===== src/rtl/text_video_gen.sv =====
// text_video_gen: text-mode VGA generator for the Cobra1 display path.
// The counters run at pixel rate; each screen position passes a 3-stage pipe:
//   stage 0: counters -> video RAM address (registered, synchronous RAM)
//   stage 1: character code -> font address, glyph/flags registered
//   stage 2: pixel bit select + colour mux, outputs registered
// Ports:
//   clk_pxl, rst          pixel clock, synchronous active-high reset
//   v_ram_a / v_ram_di    video RAM address out / code in (1-cycle latency)
//   v_font_a / v_font_di  font ROM address out / glyph byte in (combinational)
//   cursor_en/cursor_addr hardware cursor control (sampled at stage 0)
//   VGA_*                 colour, syncs, blank; VGA_SYNC_N tied low
//   frame_start           one-cycle pulse while the counters sit at (0,0)
module text_video_gen #(
    parameter int          COLS         = 32,
    parameter int          ROWS         = 24,
    parameter int          CHAR_H       = 8,
    parameter int          SCALE        = 2,
    parameter int          H_VISIBLE    = 640,
    parameter int          H_TOTAL      = 800,
    parameter int          H_SYNC_START = 656,
    parameter int          H_SYNC_END   = 752,
    parameter int          V_VISIBLE    = 480,
    parameter int          V_TOTAL      = 525,
    parameter int          V_SYNC_START = 490,
    parameter int          V_SYNC_END   = 492,
    parameter int          H_OFFSET     = 64,
    parameter int          V_OFFSET     = 48,
    parameter bit          HS_POL       = 1'b0,
    parameter bit          VS_POL       = 1'b0,
    parameter bit          INV_BIT7     = 1'b1,
    parameter int          BLINK_FRAMES = 16,
    parameter logic [23:0] FG_RGB       = 24'hFFFFFF,
    parameter logic [23:0] BG_RGB       = 24'h000000,
    parameter logic [23:0] BORDER_RGB   = 24'h000040,
    parameter int          VADDR_W      = 11
) (
    input  logic                      clk_pxl,
    input  logic                      rst,
    output logic [VADDR_W-1:0]        v_ram_a,
    input  logic [7:0]                v_ram_di,
    output logic [7+$clog2(CHAR_H):0] v_font_a,
    input  logic [7:0]                v_font_di,
    input  logic                      cursor_en,
    input  logic [VADDR_W-1:0]        cursor_addr,
    output logic [7:0]                VGA_R,
    output logic [7:0]                VGA_G,
    output logic [7:0]                VGA_B,
    output logic                      VGA_HS,
    output logic                      VGA_VS,
    output logic                      VGA_BLANK_N,
    output logic                      VGA_SYNC_N,
    output logic                      frame_start
);
    localparam int HW  = $clog2(H_TOTAL);
    localparam int VW  = $clog2(V_TOTAL);
    localparam int GW  = $clog2(CHAR_H);
    localparam int SCW = (SCALE > 1) ? $clog2(SCALE) : 1;
    localparam int CW  = $clog2(COLS + 1);
    localparam int FW  = $clog2(BLINK_FRAMES + 1);

    localparam logic [HW-1:0]  H_LAST = HW'(H_TOTAL - 1);
    localparam logic [HW-1:0]  H_VIS  = HW'(H_VISIBLE);
    localparam logic [HW-1:0]  H_SS   = HW'(H_SYNC_START);
    localparam logic [HW-1:0]  H_SE   = HW'(H_SYNC_END);
    localparam logic [HW-1:0]  H_T0   = HW'(H_OFFSET);
    localparam logic [HW-1:0]  H_T1   = HW'(H_OFFSET + COLS * 8 * SCALE);
    localparam logic [VW-1:0]  V_LAST = VW'(V_TOTAL - 1);
    localparam logic [VW-1:0]  V_VIS  = VW'(V_VISIBLE);
    localparam logic [VW-1:0]  V_SS   = VW'(V_SYNC_START);
    localparam logic [VW-1:0]  V_SE   = VW'(V_SYNC_END);
    localparam logic [VW-1:0]  V_T0   = VW'(V_OFFSET);
    localparam logic [VW-1:0]  V_T1   = VW'(V_OFFSET + ROWS * CHAR_H * SCALE);
    localparam logic [SCW-1:0] SC_LAST = SCW'(SCALE - 1);
    localparam logic [GW-1:0]  G_LAST  = GW'(CHAR_H - 1);
    localparam logic [FW-1:0]  F_LAST  = FW'(BLINK_FRAMES - 1);

    // Counters and sub-counters; the sub-counters always describe the
    // position held in hcnt_q/vcnt_q.
    logic [HW-1:0]      hcnt_q, hcnt_d;
    logic [VW-1:0]      vcnt_q, vcnt_d;
    logic [SCW-1:0]     hsc_q, hsc_d, vsc_q, vsc_d;
    logic [2:0]         hbit_q, hbit_d;
    logic [CW-1:0]      col_q, col_d;
    logic [GW-1:0]      gline_q, gline_d;
    logic [VADDR_W-1:0] row_base_q, row_base_d;
    logic [VADDR_W-1:0] v_ram_a_q, v_ram_a_d;
    logic               frame_start_q, frame_start_d;
    logic [FW-1:0]      frame_cnt_q, frame_cnt_d;
    logic               blink_q, blink_d;

    // Stage 1 and stage 2 pipeline registers
    logic          s1_vis_q, s1_txt_q, s1_cur_q, s1_hs_q, s1_vs_q;
    logic [2:0]    s1_bit_q;
    logic [GW-1:0] s1_grow_q;
    logic          s2_vis_q, s2_txt_q, s2_inv_q, s2_hs_q, s2_vs_q;
    logic [2:0]    s2_bit_q;
    logic [7:0]    s2_glyph_q;
    logic [23:0]   rgb_q, rgb_d;
    logic          hs_q, vs_q, blank_q;

    logic h_txt, v_txt, line_end, vis0, txt0, cur0, hs0, vs0;
    logic [7:0] code_s;
    logic inv1, pix;

    always_comb begin
        hcnt_d        = hcnt_q;
        vcnt_d        = vcnt_q;
        hsc_d         = hsc_q;
        hbit_d        = hbit_q;
        col_d         = col_q;
        vsc_d         = vsc_q;
        gline_d       = gline_q;
        row_base_d    = row_base_q;
        v_ram_a_d     = v_ram_a_q;
        frame_cnt_d   = frame_cnt_q;
        blink_d       = blink_q;

        h_txt    = (hcnt_q >= H_T0) && (hcnt_q < H_T1);
        v_txt    = (vcnt_q >= V_T0) && (vcnt_q < V_T1);
        line_end = (hcnt_q == H_LAST);

        hcnt_d = line_end ? '0 : hcnt_q + HW'(1);
        if (line_end)
            vcnt_d = (vcnt_q == V_LAST) ? '0 : vcnt_q + VW'(1);

        // Horizontal: scale -> pixel-in-cell -> column
        if (hcnt_d == H_T0) begin
            hsc_d  = '0;
            hbit_d = '0;
            col_d  = '0;
        end else if (h_txt) begin
            if (hsc_q == SC_LAST) begin
                hsc_d = '0;
                if (hbit_q == 3'd7) begin
                    hbit_d = '0;
                    col_d  = col_q + CW'(1);
                end else begin
                    hbit_d = hbit_q + 3'd1;
                end
            end else begin
                hsc_d = hsc_q + SCW'(1);
            end
        end

        // Vertical: scale -> glyph row -> row base (cell index of column 0)
        if (line_end) begin
            if (vcnt_d == V_T0) begin
                vsc_d      = '0;
                gline_d    = '0;
                row_base_d = '0;
            end else if (v_txt) begin
                if (vsc_q == SC_LAST) begin
                    vsc_d = '0;
                    if (gline_q == G_LAST) begin
                        gline_d    = '0;
                        row_base_d = row_base_q + VADDR_W'(COLS);
                    end else begin
                        gline_d = gline_q + GW'(1);
                    end
                end else begin
                    vsc_d = vsc_q + SCW'(1);
                end
            end
        end

        // Address follows the next position; holds outside the text area
        if ((hcnt_d >= H_T0) && (hcnt_d < H_T1) && (vcnt_d >= V_T0) && (vcnt_d < V_T1))
            v_ram_a_d = row_base_d + VADDR_W'(col_d);

        frame_start_d = (hcnt_d == '0) && (vcnt_d == '0);

        if (frame_start_q) begin
            if (frame_cnt_q == F_LAST) begin
                frame_cnt_d = '0;
                blink_d     = ~blink_q;
            end else begin
                frame_cnt_d = frame_cnt_q + FW'(1);
            end
        end

        // Stage 0 flags
        vis0 = (hcnt_q < H_VIS) && (vcnt_q < V_VIS);
        txt0 = h_txt && v_txt;
        cur0 = cursor_en && blink_q && (v_ram_a_q == cursor_addr);
        hs0  = ((hcnt_q >= H_SS) && (hcnt_q < H_SE)) ? HS_POL : ~HS_POL;
        vs0  = ((vcnt_q >= V_SS) && (vcnt_q < V_SE)) ? VS_POL : ~VS_POL;

        // Stage 1: font sees the code with the inverse bit stripped
        code_s = v_ram_di;
        if (INV_BIT7)
            code_s[7] = 1'b0;
        inv1 = (INV_BIT7 & v_ram_di[7]) ^ s1_cur_q;

        // Stage 2
        pix = s2_glyph_q[3'd7 - s2_bit_q] ^ s2_inv_q;
        if (!s2_vis_q)
            rgb_d = '0;
        else if (!s2_txt_q)
            rgb_d = BORDER_RGB;
        else
            rgb_d = pix ? FG_RGB : BG_RGB;
    end

    assign v_font_a = {code_s, s1_grow_q};

    always_ff @(posedge clk_pxl) begin
        if (rst) begin
            hcnt_q        <= '0;
            vcnt_q        <= '0;
            hsc_q         <= '0;
            hbit_q        <= '0;
            col_q         <= '0;
            vsc_q         <= '0;
            gline_q       <= '0;
            row_base_q    <= '0;
            v_ram_a_q     <= '0;
            frame_start_q <= 1'b0;
            frame_cnt_q   <= '0;
            blink_q       <= 1'b1;
            s1_vis_q      <= 1'b0;
            s1_txt_q      <= 1'b0;
            s1_cur_q      <= 1'b0;
            s1_hs_q       <= ~HS_POL;
            s1_vs_q       <= ~VS_POL;
            s1_bit_q      <= '0;
            s1_grow_q     <= '0;
            s2_vis_q      <= 1'b0;
            s2_txt_q      <= 1'b0;
            s2_inv_q      <= 1'b0;
            s2_hs_q       <= ~HS_POL;
            s2_vs_q       <= ~VS_POL;
            s2_bit_q      <= '0;
            s2_glyph_q    <= '0;
            rgb_q         <= '0;
            hs_q          <= ~HS_POL;
            vs_q          <= ~VS_POL;
            blank_q       <= 1'b0;
        end else begin
            hcnt_q        <= hcnt_d;
            vcnt_q        <= vcnt_d;
            hsc_q         <= hsc_d;
            hbit_q        <= hbit_d;
            col_q         <= col_d;
            vsc_q         <= vsc_d;
            gline_q       <= gline_d;
            row_base_q    <= row_base_d;
            v_ram_a_q     <= v_ram_a_d;
            frame_start_q <= frame_start_d;
            frame_cnt_q   <= frame_cnt_d;
            blink_q       <= blink_d;
            s1_vis_q      <= vis0;
            s1_txt_q      <= txt0;
            s1_cur_q      <= cur0;
            s1_hs_q       <= hs0;
            s1_vs_q       <= vs0;
            s1_bit_q      <= hbit_q;
            s1_grow_q     <= gline_q;
            s2_vis_q      <= s1_vis_q;
            s2_txt_q      <= s1_txt_q;
            s2_inv_q      <= inv1;
            s2_hs_q       <= s1_hs_q;
            s2_vs_q       <= s1_vs_q;
            s2_bit_q      <= s1_bit_q;
            s2_glyph_q    <= v_font_di;
            rgb_q         <= rgb_d;
            hs_q          <= s2_hs_q;
            vs_q          <= s2_vs_q;
            blank_q       <= s2_vis_q;
        end
    end

    assign v_ram_a     = v_ram_a_q;
    assign VGA_R       = rgb_q[23:16];
    assign VGA_G       = rgb_q[15:8];
    assign VGA_B       = rgb_q[7:0];
    assign VGA_HS      = hs_q;
    assign VGA_VS      = vs_q;
    assign VGA_BLANK_N = blank_q;
    assign VGA_SYNC_N  = 1'b0;
    assign frame_start = frame_start_q;
endmodule


===== config.mk =====
export PLATFORM = asap7
export DESIGN_NAME = text_video_gen
export DESIGN_NICKNAME = d
export VERILOG_FILES = /design/src/rtl/text_video_gen.sv
export SDC_FILE = /design/constraint.sdc
export NUM_CORES = 1
export LEC_CHECK = 0
export BUFFER_PORTS_ARGS = -buffer_cell BUFx2_ASAP7_75t_R
export CAP_MARGIN = 20
export CORE_MARGIN = 0.5
export CORE_UTILIZATION = 63
export CORNER = TC
export CTS_CLUSTER_DIAMETER = 5
export CTS_CLUSTER_SIZE = 24
export DETAILED_ROUTE_END_ITERATION = 8
export PLACE_DENSITY_LB_ADDON = 0.05
export SLEW_MARGIN = 15
export SYNTH_ARGS = -nofsm -noshare
export SYNTH_HDL_FRONTEND = slang
export SYNTH_SLANG_ARGS = --single-unit

===== constraint.sdc =====
# times in ps, capacitances in fF
create_clock -name clk_pxl -period 1428 [get_ports clk_pxl]
set_input_delay 71.4 -clock clk_pxl [delete_from_list [all_inputs] [get_ports clk_pxl]]
set_output_delay 71.4 -clock clk_pxl [all_outputs]
set_load 0.5 [all_outputs]

==> impl_metrics.yaml, run 1 <==
power:
  peakVddDrop_mv: 0.9871
  p_leak_nw: 74.34
  p_per_area_nw_per_um2: 1845
  power.total_mw: 0.1423
timing:
  fin_skew_ps: 4.474
  worst_pin_slew_ps: 221.8
  fmax_mhz: 1340
  fin_crit_ps: 746.5
  post-route-period-util: 0.5228
  rsz0062_at_grt: "false"
  whs_ps: 20.27
  relSlewSlack: 0.3069
  finalSetupViolCount: 0
  fin_tns_setup_ps: 0
  maxSlewViolCount: 0
  hold_violations: 0
layout:
  synthToLayoutAreaGrowth_pct: 5.588
  diodes: 0
  seqCellArea_um2: 27.70
  drive_gt1_frac: 0.3735
  nFillCells: 624
  post-route-util: 0.6852
  multiInputGateArea_um2: 37.73
  final_nets: 607
drt:
  routedLengthm2_um: 448
  drt_iter0_drc: 124
  wire_per_inst_um: 1.662
  wl_m4_um: 92
  ant_nets: 0
  wl_m3_um: 519
  dr.pass1.iters: 3
  drc: 0
  via_count: 4537
  via_per_inst: 6.885
  routed_wl_mm: 1.095
synth:
  synth_ff_type: "DFFHQNx1"
  synth_most_common_cell: "DFFHQNx1"
  synth_seq_cells: 95
  seq_area_frac_synth: 0.3792
  synth.area.top_cells: "DFFHQNx1 (38%), NOR2x1 (5.1%), XOR2x2 (5.0%)"
  synth.top_cell.area_share: 0.3792
  synthDistinctLibCells: 44
  syn-instance-count: 557
  yosys_warnings: 1
  yosysTopAreaCell: "DFFHQNx1"
  avgSynthCellArea_um2: 0.1312
  synthTopCellsByCount: "DFFHQNx1 (95), INVx1 (51), BUFx2 (43), NOR2x1 (43), NAND2x1 (35)"
  syn-cell-area_um2: 73.06
  synthArstFlopShare: 0
run:
  drv_cap: 0
clock_tree:
  clk_path_buf_depth: 2
  cts_sinks: 95
  cts_setup_buffers: 0
  cts_resized: 0
  cts_tree: "done"
  clk_latency_ps: 65
  cts_buffers: 9
  clk_pin_slew_ps: 29
  cts-root-buf: "BUFx4"
  htreeDepth: 3
  hold_buffers: 0
worst_setup_path:
  reg2reg_depth: 15
  crit_required_ps: 1490
  startpoint_type: "flop"
  critPathCaptureType: "flop"
  critPathArrivalTime_ps: 808
  crit_type: "flop to flop"
  r2r_setup_slack_ps: 682
  path_max_fanout: 17
  worst_r2r_startpoint: "hcnt_q[4]"
  reg2reg_to: "v_ram_a[9]"
hold_path:
  min_path_type: "primary input to flop"
  min_from: "v_font_di[5]"
  worstHoldEndpoint: "s2_glyph_q[5]"
  hold_depth: 2
floorplan:
  rows: 39
  start_util: 0.6489
  fp.dieW_um: 11.77
  coreArea_um2: 112.6
  die_h_um: 11.77
  dieArea_um2: 138.5
  io_pins: 81
placement:
  portBuffers: 64
  place_hpwl_um: 796.6
  routabilityCongestion: 0.5444
global_routing:
  grt_pass1_wl_mm: 1.794
  grt_overflow: 0
  grt_start_max_net_pins: 57
  grt_pass1_vias: 4168
  grtUsageTotal: 0.09929
outcome:
  status: "complete, no violations"
[worst max path at each step]
stage,endpoint,slack [ps],depth (start not counted),startpoint
6_report,v_ram_a[9],682,15,hcnt_q[4]
5_1_grt,v_ram_a[9],663,15,hcnt_q[4]
4_1_cts,v_ram_a[9],686,15,hcnt_q[4]
3_5_place_dp,v_ram_a[9],693,15,hcnt_q[4]
3_3_place_gp,v_ram_a[9],699,15,hcnt_q[4]
2_1_floorplan,v_ram_a[9],755,21,hcnt_q[4]
[per-layer routing]
| metal | track usage | vias up | share of wire |
|---|---|---|---|
| M7 | 0 | - | 0 |
| M6 | 0 | 0 | 0 |
| M5 | 0.03324 | 0 | 0.033 |
| M4 | 0.02225 | 46 | 0.084 |
| M3 | 0.1940 | 218 | 0.47 |
| M2 | 0.2380 | 2399 | 0.41 |
| M1 | - | 1874 | - |
[worst max-delay path, cell delays in order (launching register included)]
cell and delay [ps]:
DFFHQNx1 81, OR5x1 78, OR5x1 78, AO33x2 56
OA22x2 27, AND4x1 55, OR2x2 39, INVx1 12
FAx1 27, OR4x2 50, AO21x1 22, AO21x1 25
AO222x2 49, AO21x1 46, OR5x1 52, OA211x2 36
[registers in the layout, summed over array words and instances, names as in the netlist, 2 cells and up]
signal       count
col_q            6
row_base_q      11
s1_bit_q         3
frame_cnt_q      5
hbit_q           3
hcnt_q          10
rgb_q            2
gline_q          3
s2_bit_q         3
s2_glyph_q       8
vcnt_q          10
s1_grow_q        3
v_ram_a         11
[cell type report]
cell class | count | area share
well taps | 78 | 0.02948
tie cells | 2 | 0.001134
multi-input cells | 352 | 0.4891
flip-flops and latches | 95 | 0.3591
inverters | 51 | 0.02911
clock inverters | 4 | 0.004536
clock buffers | 12 | 0.02589
repair buffers | 65 | 0.06161
[cells by family (layout without fill, tap and decap cells)]
| family | count (synthesis) | count (layout) | synth area share |
|---|---|---|---|
| adder cells (fa/ha/maj) | 5 | 5 | 0.009978 |
| buffers and inverters | 109 | 132 | 0.1038 |
| flip-flops | 95 | 95 | 0.3792 |
| AO/OA/AOI/OAI | 73 | 73 | 0.1165 |
| XOR/XNOR | 39 | 39 | 0.08561 |
| other | 1 | 2 | 0.0005987 |
| AND/OR/NAND/NOR | 235 | 235 | 0.3043 |
[per-stage QoR]
stage | worst slack [ps] | cells | instance area (um^2)
global placement | 699.4 | 643 | 74.80
floorplan | 754.6 | 558 | 73.10
finish | 681.5 | 659 | 77.14
CTS | 686.3 | 659 | 77.14
global route | 662.9 | 659 | 77.14
detailed placement | 693.5 | 643 | 74.80
[power by group]
part | total, mW | leakage (nW) | switching (mW) | internal (mW)
sequential | 0.0796 | 20.9 | 0.000671 | 0.0789
combinational | 0.00574 | 50.3 | 0.00263 | 0.00305
clock | 0.0570 | 3.22 | 0.0273 | 0.0297
total | 0.142 | 74.3 | 0.0306 | 0.112
[cell usage in the layout (no fill, tap or decap), drive strengths merged, types with 21 or more instances in the layout]
| cell type | n |
|---|---|
| OR2 | 21 |
| INV | 55 |
| NOR2 | 43 |
| AND2 | 28 |
| AND3 | 29 |
| NAND2 | 35 |
| BUF | 77 |
| DFFHQN | 95 |
| XOR2 | 23 |
| OR3 | 30 |
Note: power is estimated with default switching activity, not from simulation.
==> run 2, diff against run 1 <==
- CORE_UTILIZATION: 63 -> 52
- clock period: 1428 -> 670 ps (I/O delays scaled with it)
==> run 2 against run 1 <==
Compared with the run above:
- non-clock buffer count increased by 26
- hold slack got worse by 10 ps
- via count increased by 2.1%
- flip-flop and latch count unchanged
- die area increased by 19%
- critical path depth unchanged
- routed wire length increased by 11%
- largest cell class unchanged
==> impl_metrics.yaml, run 2 (synthesis results as in run 1) <==
drt:
  drt_iter0_drc: 72
  dr.pass1.iters: 4
  wire_per_inst_um: 1.750
  via_count: 4632
  routed_wl_mm: 1.213
  via_per_inst: 6.684
  drc: 0
  ant_nets: 0
worst_setup_path:
  worst_r2r_startpoint: "hcnt_q[0]"
  critPathArrivalTime_ps: 711
  r2r_setup_slack_ps: 22
  critPathCaptureType: "flop"
  crit_required_ps: 733
  reg2reg_depth: 15
  path_max_fanout: 8
  reg2reg_to: "v_ram_a[9]"
  startpoint_type: "flop"
  crit_type: "flop to flop"
placement:
  portBuffers: 64
  placed_area_um2: 75.92
  place_hpwl_um: 882.7
  routabilityCongestion: 0.5492
clock_tree:
  clk_latency_ps: 66
  cts_sinks: 95
  clk_pin_slew_ps: 28
  clk_path_buf_depth: 2
  cts_buffers: 9
  cts-root-buf: "BUFx4"
  htreeDepth: 3
  cts_tree: "done"
global_routing:
  grt_pass1_wl_mm: 1.985
  grt_pass1_vias: 4348
  grt_overflow: 0
  grt_start_max_net_pins: 42
  grtUsageTotal: 0.09317
floorplan:
  rows: 43
  coreArea_um2: 136.7
  die_h_um: 12.85
  start_util: 0.5346
  fp.dieW_um: 12.85
  io_pins: 81
  dieArea_um2: 165.2
hold_path:
  worstHoldEndpoint: "s2_inv_q"
  min_path_type: "primary input to flop"
  hold_depth: 3
  min_from: "v_ram_di[7]"
timing:
  fin_crit_ps: 648.0
  maxSlewViolCount: 0
  hold_violations: 0
  finalSetupViolCount: 0
  post-route-period-util: 0.9671
  worst_pin_slew_ps: 192.4
  relSlewSlack: 0.3988
  fin_skew_ps: 4.977
  rsz0062_at_grt: "false"
  fin_tns_setup_ps: 0
  fmax_mhz: 1543
run:
  drv_cap: 0
layout:
  final_nets: 633
  layout_common_cells: "DFFHQNx1 (94), BUFx2 (80), INVx1 (49), NOR2x1 (43), NAND2x1 (35)"
  multiInputGateArea_um2: 37.75
  design_area_um2: 79.56
  nFillCells: 708
  synthToLayoutAreaGrowth_pct: 8.901
  drive_gt1_frac: 0.4053
  layout_commonest_cell: "DFFHQNx1"
  seqCellArea_um2: 27.72
  diodes: 0
power:
  p_sw_mw: 0.06453
  clockPowerShare: 0.407
  seq_power_share: 0.548
  power.total_mw: 0.3096
  p_comb_frac: 0.045
  p_per_area_nw_per_um2: 3891
  p_leak_nw: 77.79
  swShare: 0.2084
  power.internal_mw: 0.2450
  peakVddDrop_mv: 1.542
outcome:
  status: "complete, no violations"
[run 2: how the worst max path moves through the flow]
stage	start	to	slack [ps]
final	hcnt_q[0]	v_ram_a[9]	22
after global routing	hcnt_q[0]	v_ram_a[9]	7
after CTS	hcnt_q[0]	v_ram_a[9]	17
after detailed placement	hcnt_q[0]	v_ram_a[9]	23
after global placement	hcnt_q[0]	v_ram_a[9]	33
after floorplan	hcnt_q[4]	v_ram_a[9]	-2
[run 2: repair_timing]
action                     4_1_cts  5_1_grt
hold endpoints to repair         8        0
hold buffers                    16        0
gates resized for setup          0        2
setup buffers                    0        0
setup endpoints to repair        0        1
[run 2: per-stage QoR]
step | instances | setup WS [ps] | utilization | hold slack (ps)
3_5_place_dp | 661 | 23.14 | 0.5555 | 45.99
3_3_place_gp | 661 | 33.32 | 0.5555 | 45.69
6_report | 693 | 22.02 | 0.5821 | 10.03
4_1_cts | 693 | 16.98 | 0.5819 | 8.085
2_1_floorplan | 558 | -1.642 | - | 39.55
5_1_grt | 693 | 6.747 | 0.5821 | 6.833
[run 2: area by class of cell]
cell class                 instances  area share
clock buffer                      15     0.02950
clock inverter                     1    0.001283
inverter                          51     0.02840
multi-input combinational        352      0.4744
sequential                        95      0.3484
tap                               86     0.03152
tie                                2    0.001100
timing repair buffer              91     0.08539
[run 2: worst max-delay path, stage by stage, from the launching register on]
cell	delay, ps
DFFHQNx2	77
OR5x1	49
OR5x2	69
AO33x2	51
OA22x2	27
AND4x1	23
OR2x2	28
INVx2	9
FAx1	26
OR4x2	52
AO21x1	23
AO21x1	25
AO222x2	48
AO21x1	46
OR5x1	52
OA211x2	36
[run 2: power by group through the flow]
stage                     clock network [mW]  registers, mW  logic, mW
after floorplan                            0          0.177     0.0104
after global placement                     0          0.177     0.0123
after detailed placement                   0          0.177     0.0123
after CTS                              0.128          0.170     0.0139
after global routing                   0.132          0.170     0.0146
final                                  0.126          0.170     0.0138
[run 2: metal layers]
layer,share of wire,GRT usage,wire length (um),vias up
M1,-,-,-,1926
M7,0,0,0,-
M5,0.026,0.03104,32,0
M4,0.077,0.02362,94,45
M2,0.43,0.2197,516,2454
M6,0,0,0,0
M3,0.47,0.1810,570,207
==> run 3, diff against run 2 <==
- ABC_AREA: unset -> 1
- CORE_MARGIN: 0.5 -> unset
- CORE_UTILIZATION: 52 -> 53
- clock period: 670 -> 537 ps (I/O delays scaled with it)
==> run 3 against run 2 <==
Compared with the run above:
- die area up 18%
- via count is 1.6% higher
- routed wire length is 1.1% higher
- cell area grew 7.7%
- clock skew rose by 1.1 ps
- critical endpoint is now v_ram_a[7]
==> impl_metrics.yaml, run 3 <==
floorplan:
  dieArea_um2: 195.0
  fp.dieW_um: 13.97
  die_h_um: 13.97
  io_pins: 81
  coreArea_um2: 141.8
  rows: 44
  start_util: 0.5353
layout:
  design_area_um2: 85.66
  nFillCells: 747
  seqCellArea_um2: 27.70
  layout_common_cells: "INVx1 (97), DFFHQNx1 (95), BUFx2 (86), NOR2x1 (62), NAND2x1 (49)"
  synthToLayoutAreaGrowth_pct: 12.87
  layout_commonest_cell: "INVx1"
  final_nets: 718
  multiInputGateArea_um2: 40.18
  layout.cells.non_filler: 780
  post-route-util: 0.6042
  diodes: 0
  drive_gt1_frac: 0.3569
timing:
  fin_skew_ps: 6.073
  hold_violations: 0
  fin_crit_ps: 510.2
  worst_pin_slew_ps: 133.8
  fmax_mhz: 1960
  relSlewSlack: 0.5819
  post-route-period-util: 0.9502
  rsz0062_at_grt: "false"
  maxSlewViolCount: 0
  fin_tns_setup_ps: 0
  finalSetupViolCount: 0
drt:
  routed_wl_mm: 1.226
  drc: 0
  wl_m3_um: 589
  wire_per_inst_um: 1.572
  ant_nets: 0
  dr.pass1.iters: 3
  routedLengthm2_um: 515
  via_count: 4705
  drt_iter0_drc: 46
  wl_m4_um: 83
  via_per_inst: 6.032
hold_path:
  hold_depth: 3
  min_from: "cursor_addr[2]"
  min_path_type: "primary input to flop"
  worstHoldEndpoint: "s1_cur_q"
synth:
  yosysTopAreaCell: "DFFHQNx1"
  synthDistinctLibCells: 35
  syn-cell-area_um2: 75.89
  synth_seq_cells: 95
  yosys_warnings: 1
  avgSynthCellArea_um2: 0.1224
  synth.top_cell.area_share: 0.3650
  seq_area_frac_synth: 0.3650
  synth.area.top_cells: "DFFHQNx1 (37%), NOR2x1 (7.1%), XOR2x2 (6.3%)"
  syn-instance-count: 620
  synth_most_common_cell: "INVx1"
  synthArstFlopShare: 0
  synthTopCellsByCount: "INVx1 (99), DFFHQNx1 (95), NOR2x1 (62)"
  synth_ff_type: "DFFHQNx1"
worst_setup_path:
  path_max_fanout: 7
  r2r_setup_slack_ps: 27
  worst_r2r_startpoint: "hcnt_q[0]"
  crit_type: "flop to flop"
  crit_chain: "NOR2x2 -> NAND3x2 -> NOR3x2 -> INVx4 -> NAND2x1 -> AOI21x1 -> NAND3x2 -> NOR2x2 -> BUFx3 -> AOI21x1 -> XOR2x2 -> NOR2x2 -> AOI21x1 -> INVx2 -> NOR2x2 -> OAI21x1 -> AND2x2 -> NOR2x2"
  startpoint_type: "flop"
  worst-path-buf-inv: 3
  cp_top_family: "simple AND/OR/NAND/NOR gates"
  critPathCaptureType: "flop"
  cpPeakStageDelay_ps: 70
  reg2reg_to: "v_ram_a[7]"
  crit_path_frequent_cell: "NOR2x2"
  critPathArrivalTime_ps: 565
  crit_cells: 18
  crit_required_ps: 591
  reg2reg_depth: 18
  crit_slowest_cell: "DFFHQNx1"
clock_tree:
  cts_buffers: 9
  clk_latency_ps: 69
  clk_path_buf_depth: 2
  htreeDepth: 3
  cts_sinks: 95
  cts-root-buf: "BUFx4"
  cts_tree: "done"
  clk_pin_slew_ps: 33
run:
  drv_cap: 0
placement:
  portBuffers: 64
  routabilityCongestion: 0.5507
  place_hpwl_um: 955.5
  dp_cells: 739
  placed_area_um2: 80.86
power:
  peakVddDrop_mv: 1.813
  p_leak_nw: 82.48
  p_per_area_nw_per_um2: 4310
global_routing:
  grt_pass1_wl_mm: 2.055
  grt_start_max_net_pins: 48
  grt_overflow: 0
  grt_pass1_vias: 4642
  grtUsageTotal: 0.08160
outcome:
  status: "complete, no violations"
## run 3: changes by cell type after synthesis, sizes merged, moves of 17 or more
cell	before	now
INV	51	105
OR3	30	13
AOI21	6	25
NAND2	35	52
NOR2	43	72
AND2	28	47
OR2	21	2
## run 3: how the worst max path moves through the flow
stage          startpoint  slack (ps)         end
2_1_floorplan   hcnt_q[0]          43  v_ram_a[7]
3_3_place_gp    hcnt_q[0]          38  v_ram_a[7]
3_5_place_dp    hcnt_q[0]          27  v_ram_a[7]
4_1_cts         hcnt_q[0]          20  v_ram_a[8]
5_1_grt         hcnt_q[0]           3  v_ram_a[7]
6_report        hcnt_q[0]          27  v_ram_a[7]
## run 3: cell type report
class	count	area share
well taps	88	0.02996
clock buffers	10	0.01583
multi-input cells	376	0.4691
flip-flops and latches	95	0.3234
repair buffers	98	0.08681
clock inverters	6	0.01821
tie cells	2	0.001021
inverters	105	0.05566
## run 3: logic make-up after synthesis
logic type,synth area share
simple gates,0.3085
buf+inv,0.1049
compound gates,0.1464
flops,0.3650
xor+xnor,0.07185
fa+ha+maj,0.002690
other cells,0.0005764
## run 3: power by group
| part | internal (mW) | switching, mW | leakage (nW) | total, mW |
|---|---|---|---|---|
| registers | 0.209 | 0.000944 | 20.8 | 0.210 |
| clock network | 0.0583 | 0.0841 | 2.79 | 0.142 |
| logic | 0.00897 | 0.00782 | 58.8 | 0.0169 |
## run 3: layer usage
| metal | vias to the layer above | share of wire | GRT usage |
|---|---|---|---|
| M7 | - | 0 | 0 |
| M6 | 0 | 0 | 0.0006660 |
| M5 | 4 | 0.029 | 0.02644 |
| M4 | 47 | 0.068 | 0.02471 |
| M3 | 161 | 0.48 | 0.1676 |
| M2 | 2460 | 0.42 | 0.1767 |
| M1 | 2033 | - | - |
## run 3: worst min-delay path, cell delays in order
cell and delay [ps]:
BUFx2 15, XOR2x2 25, AND5x1 24
## run 3: through the flow
stage | power [mW] | hold WS [ps] | setup slack [ps]
2_1_floorplan | 0.2304 | 33.88 | 43.42
3_3_place_gp | 0.2332 | 46.54 | 38.14
3_5_place_dp | 0.2332 | 46.57 | 27.00
4_1_cts | 0.3710 | 2.653 | 19.55
5_1_grt | 0.3790 | 0.8195 | 2.559
6_report | 0.3692 | 5.638 | 26.76
## run 3: repair_timing
item / 4_1_cts / 5_1_grt
setup buffers: 0 / 3
endpoints found under the setup margin: 0 / 4
hold buffers: 21 / 1
hold endpoints to repair: 12 / 1
gates resized for setup: 0 / 1
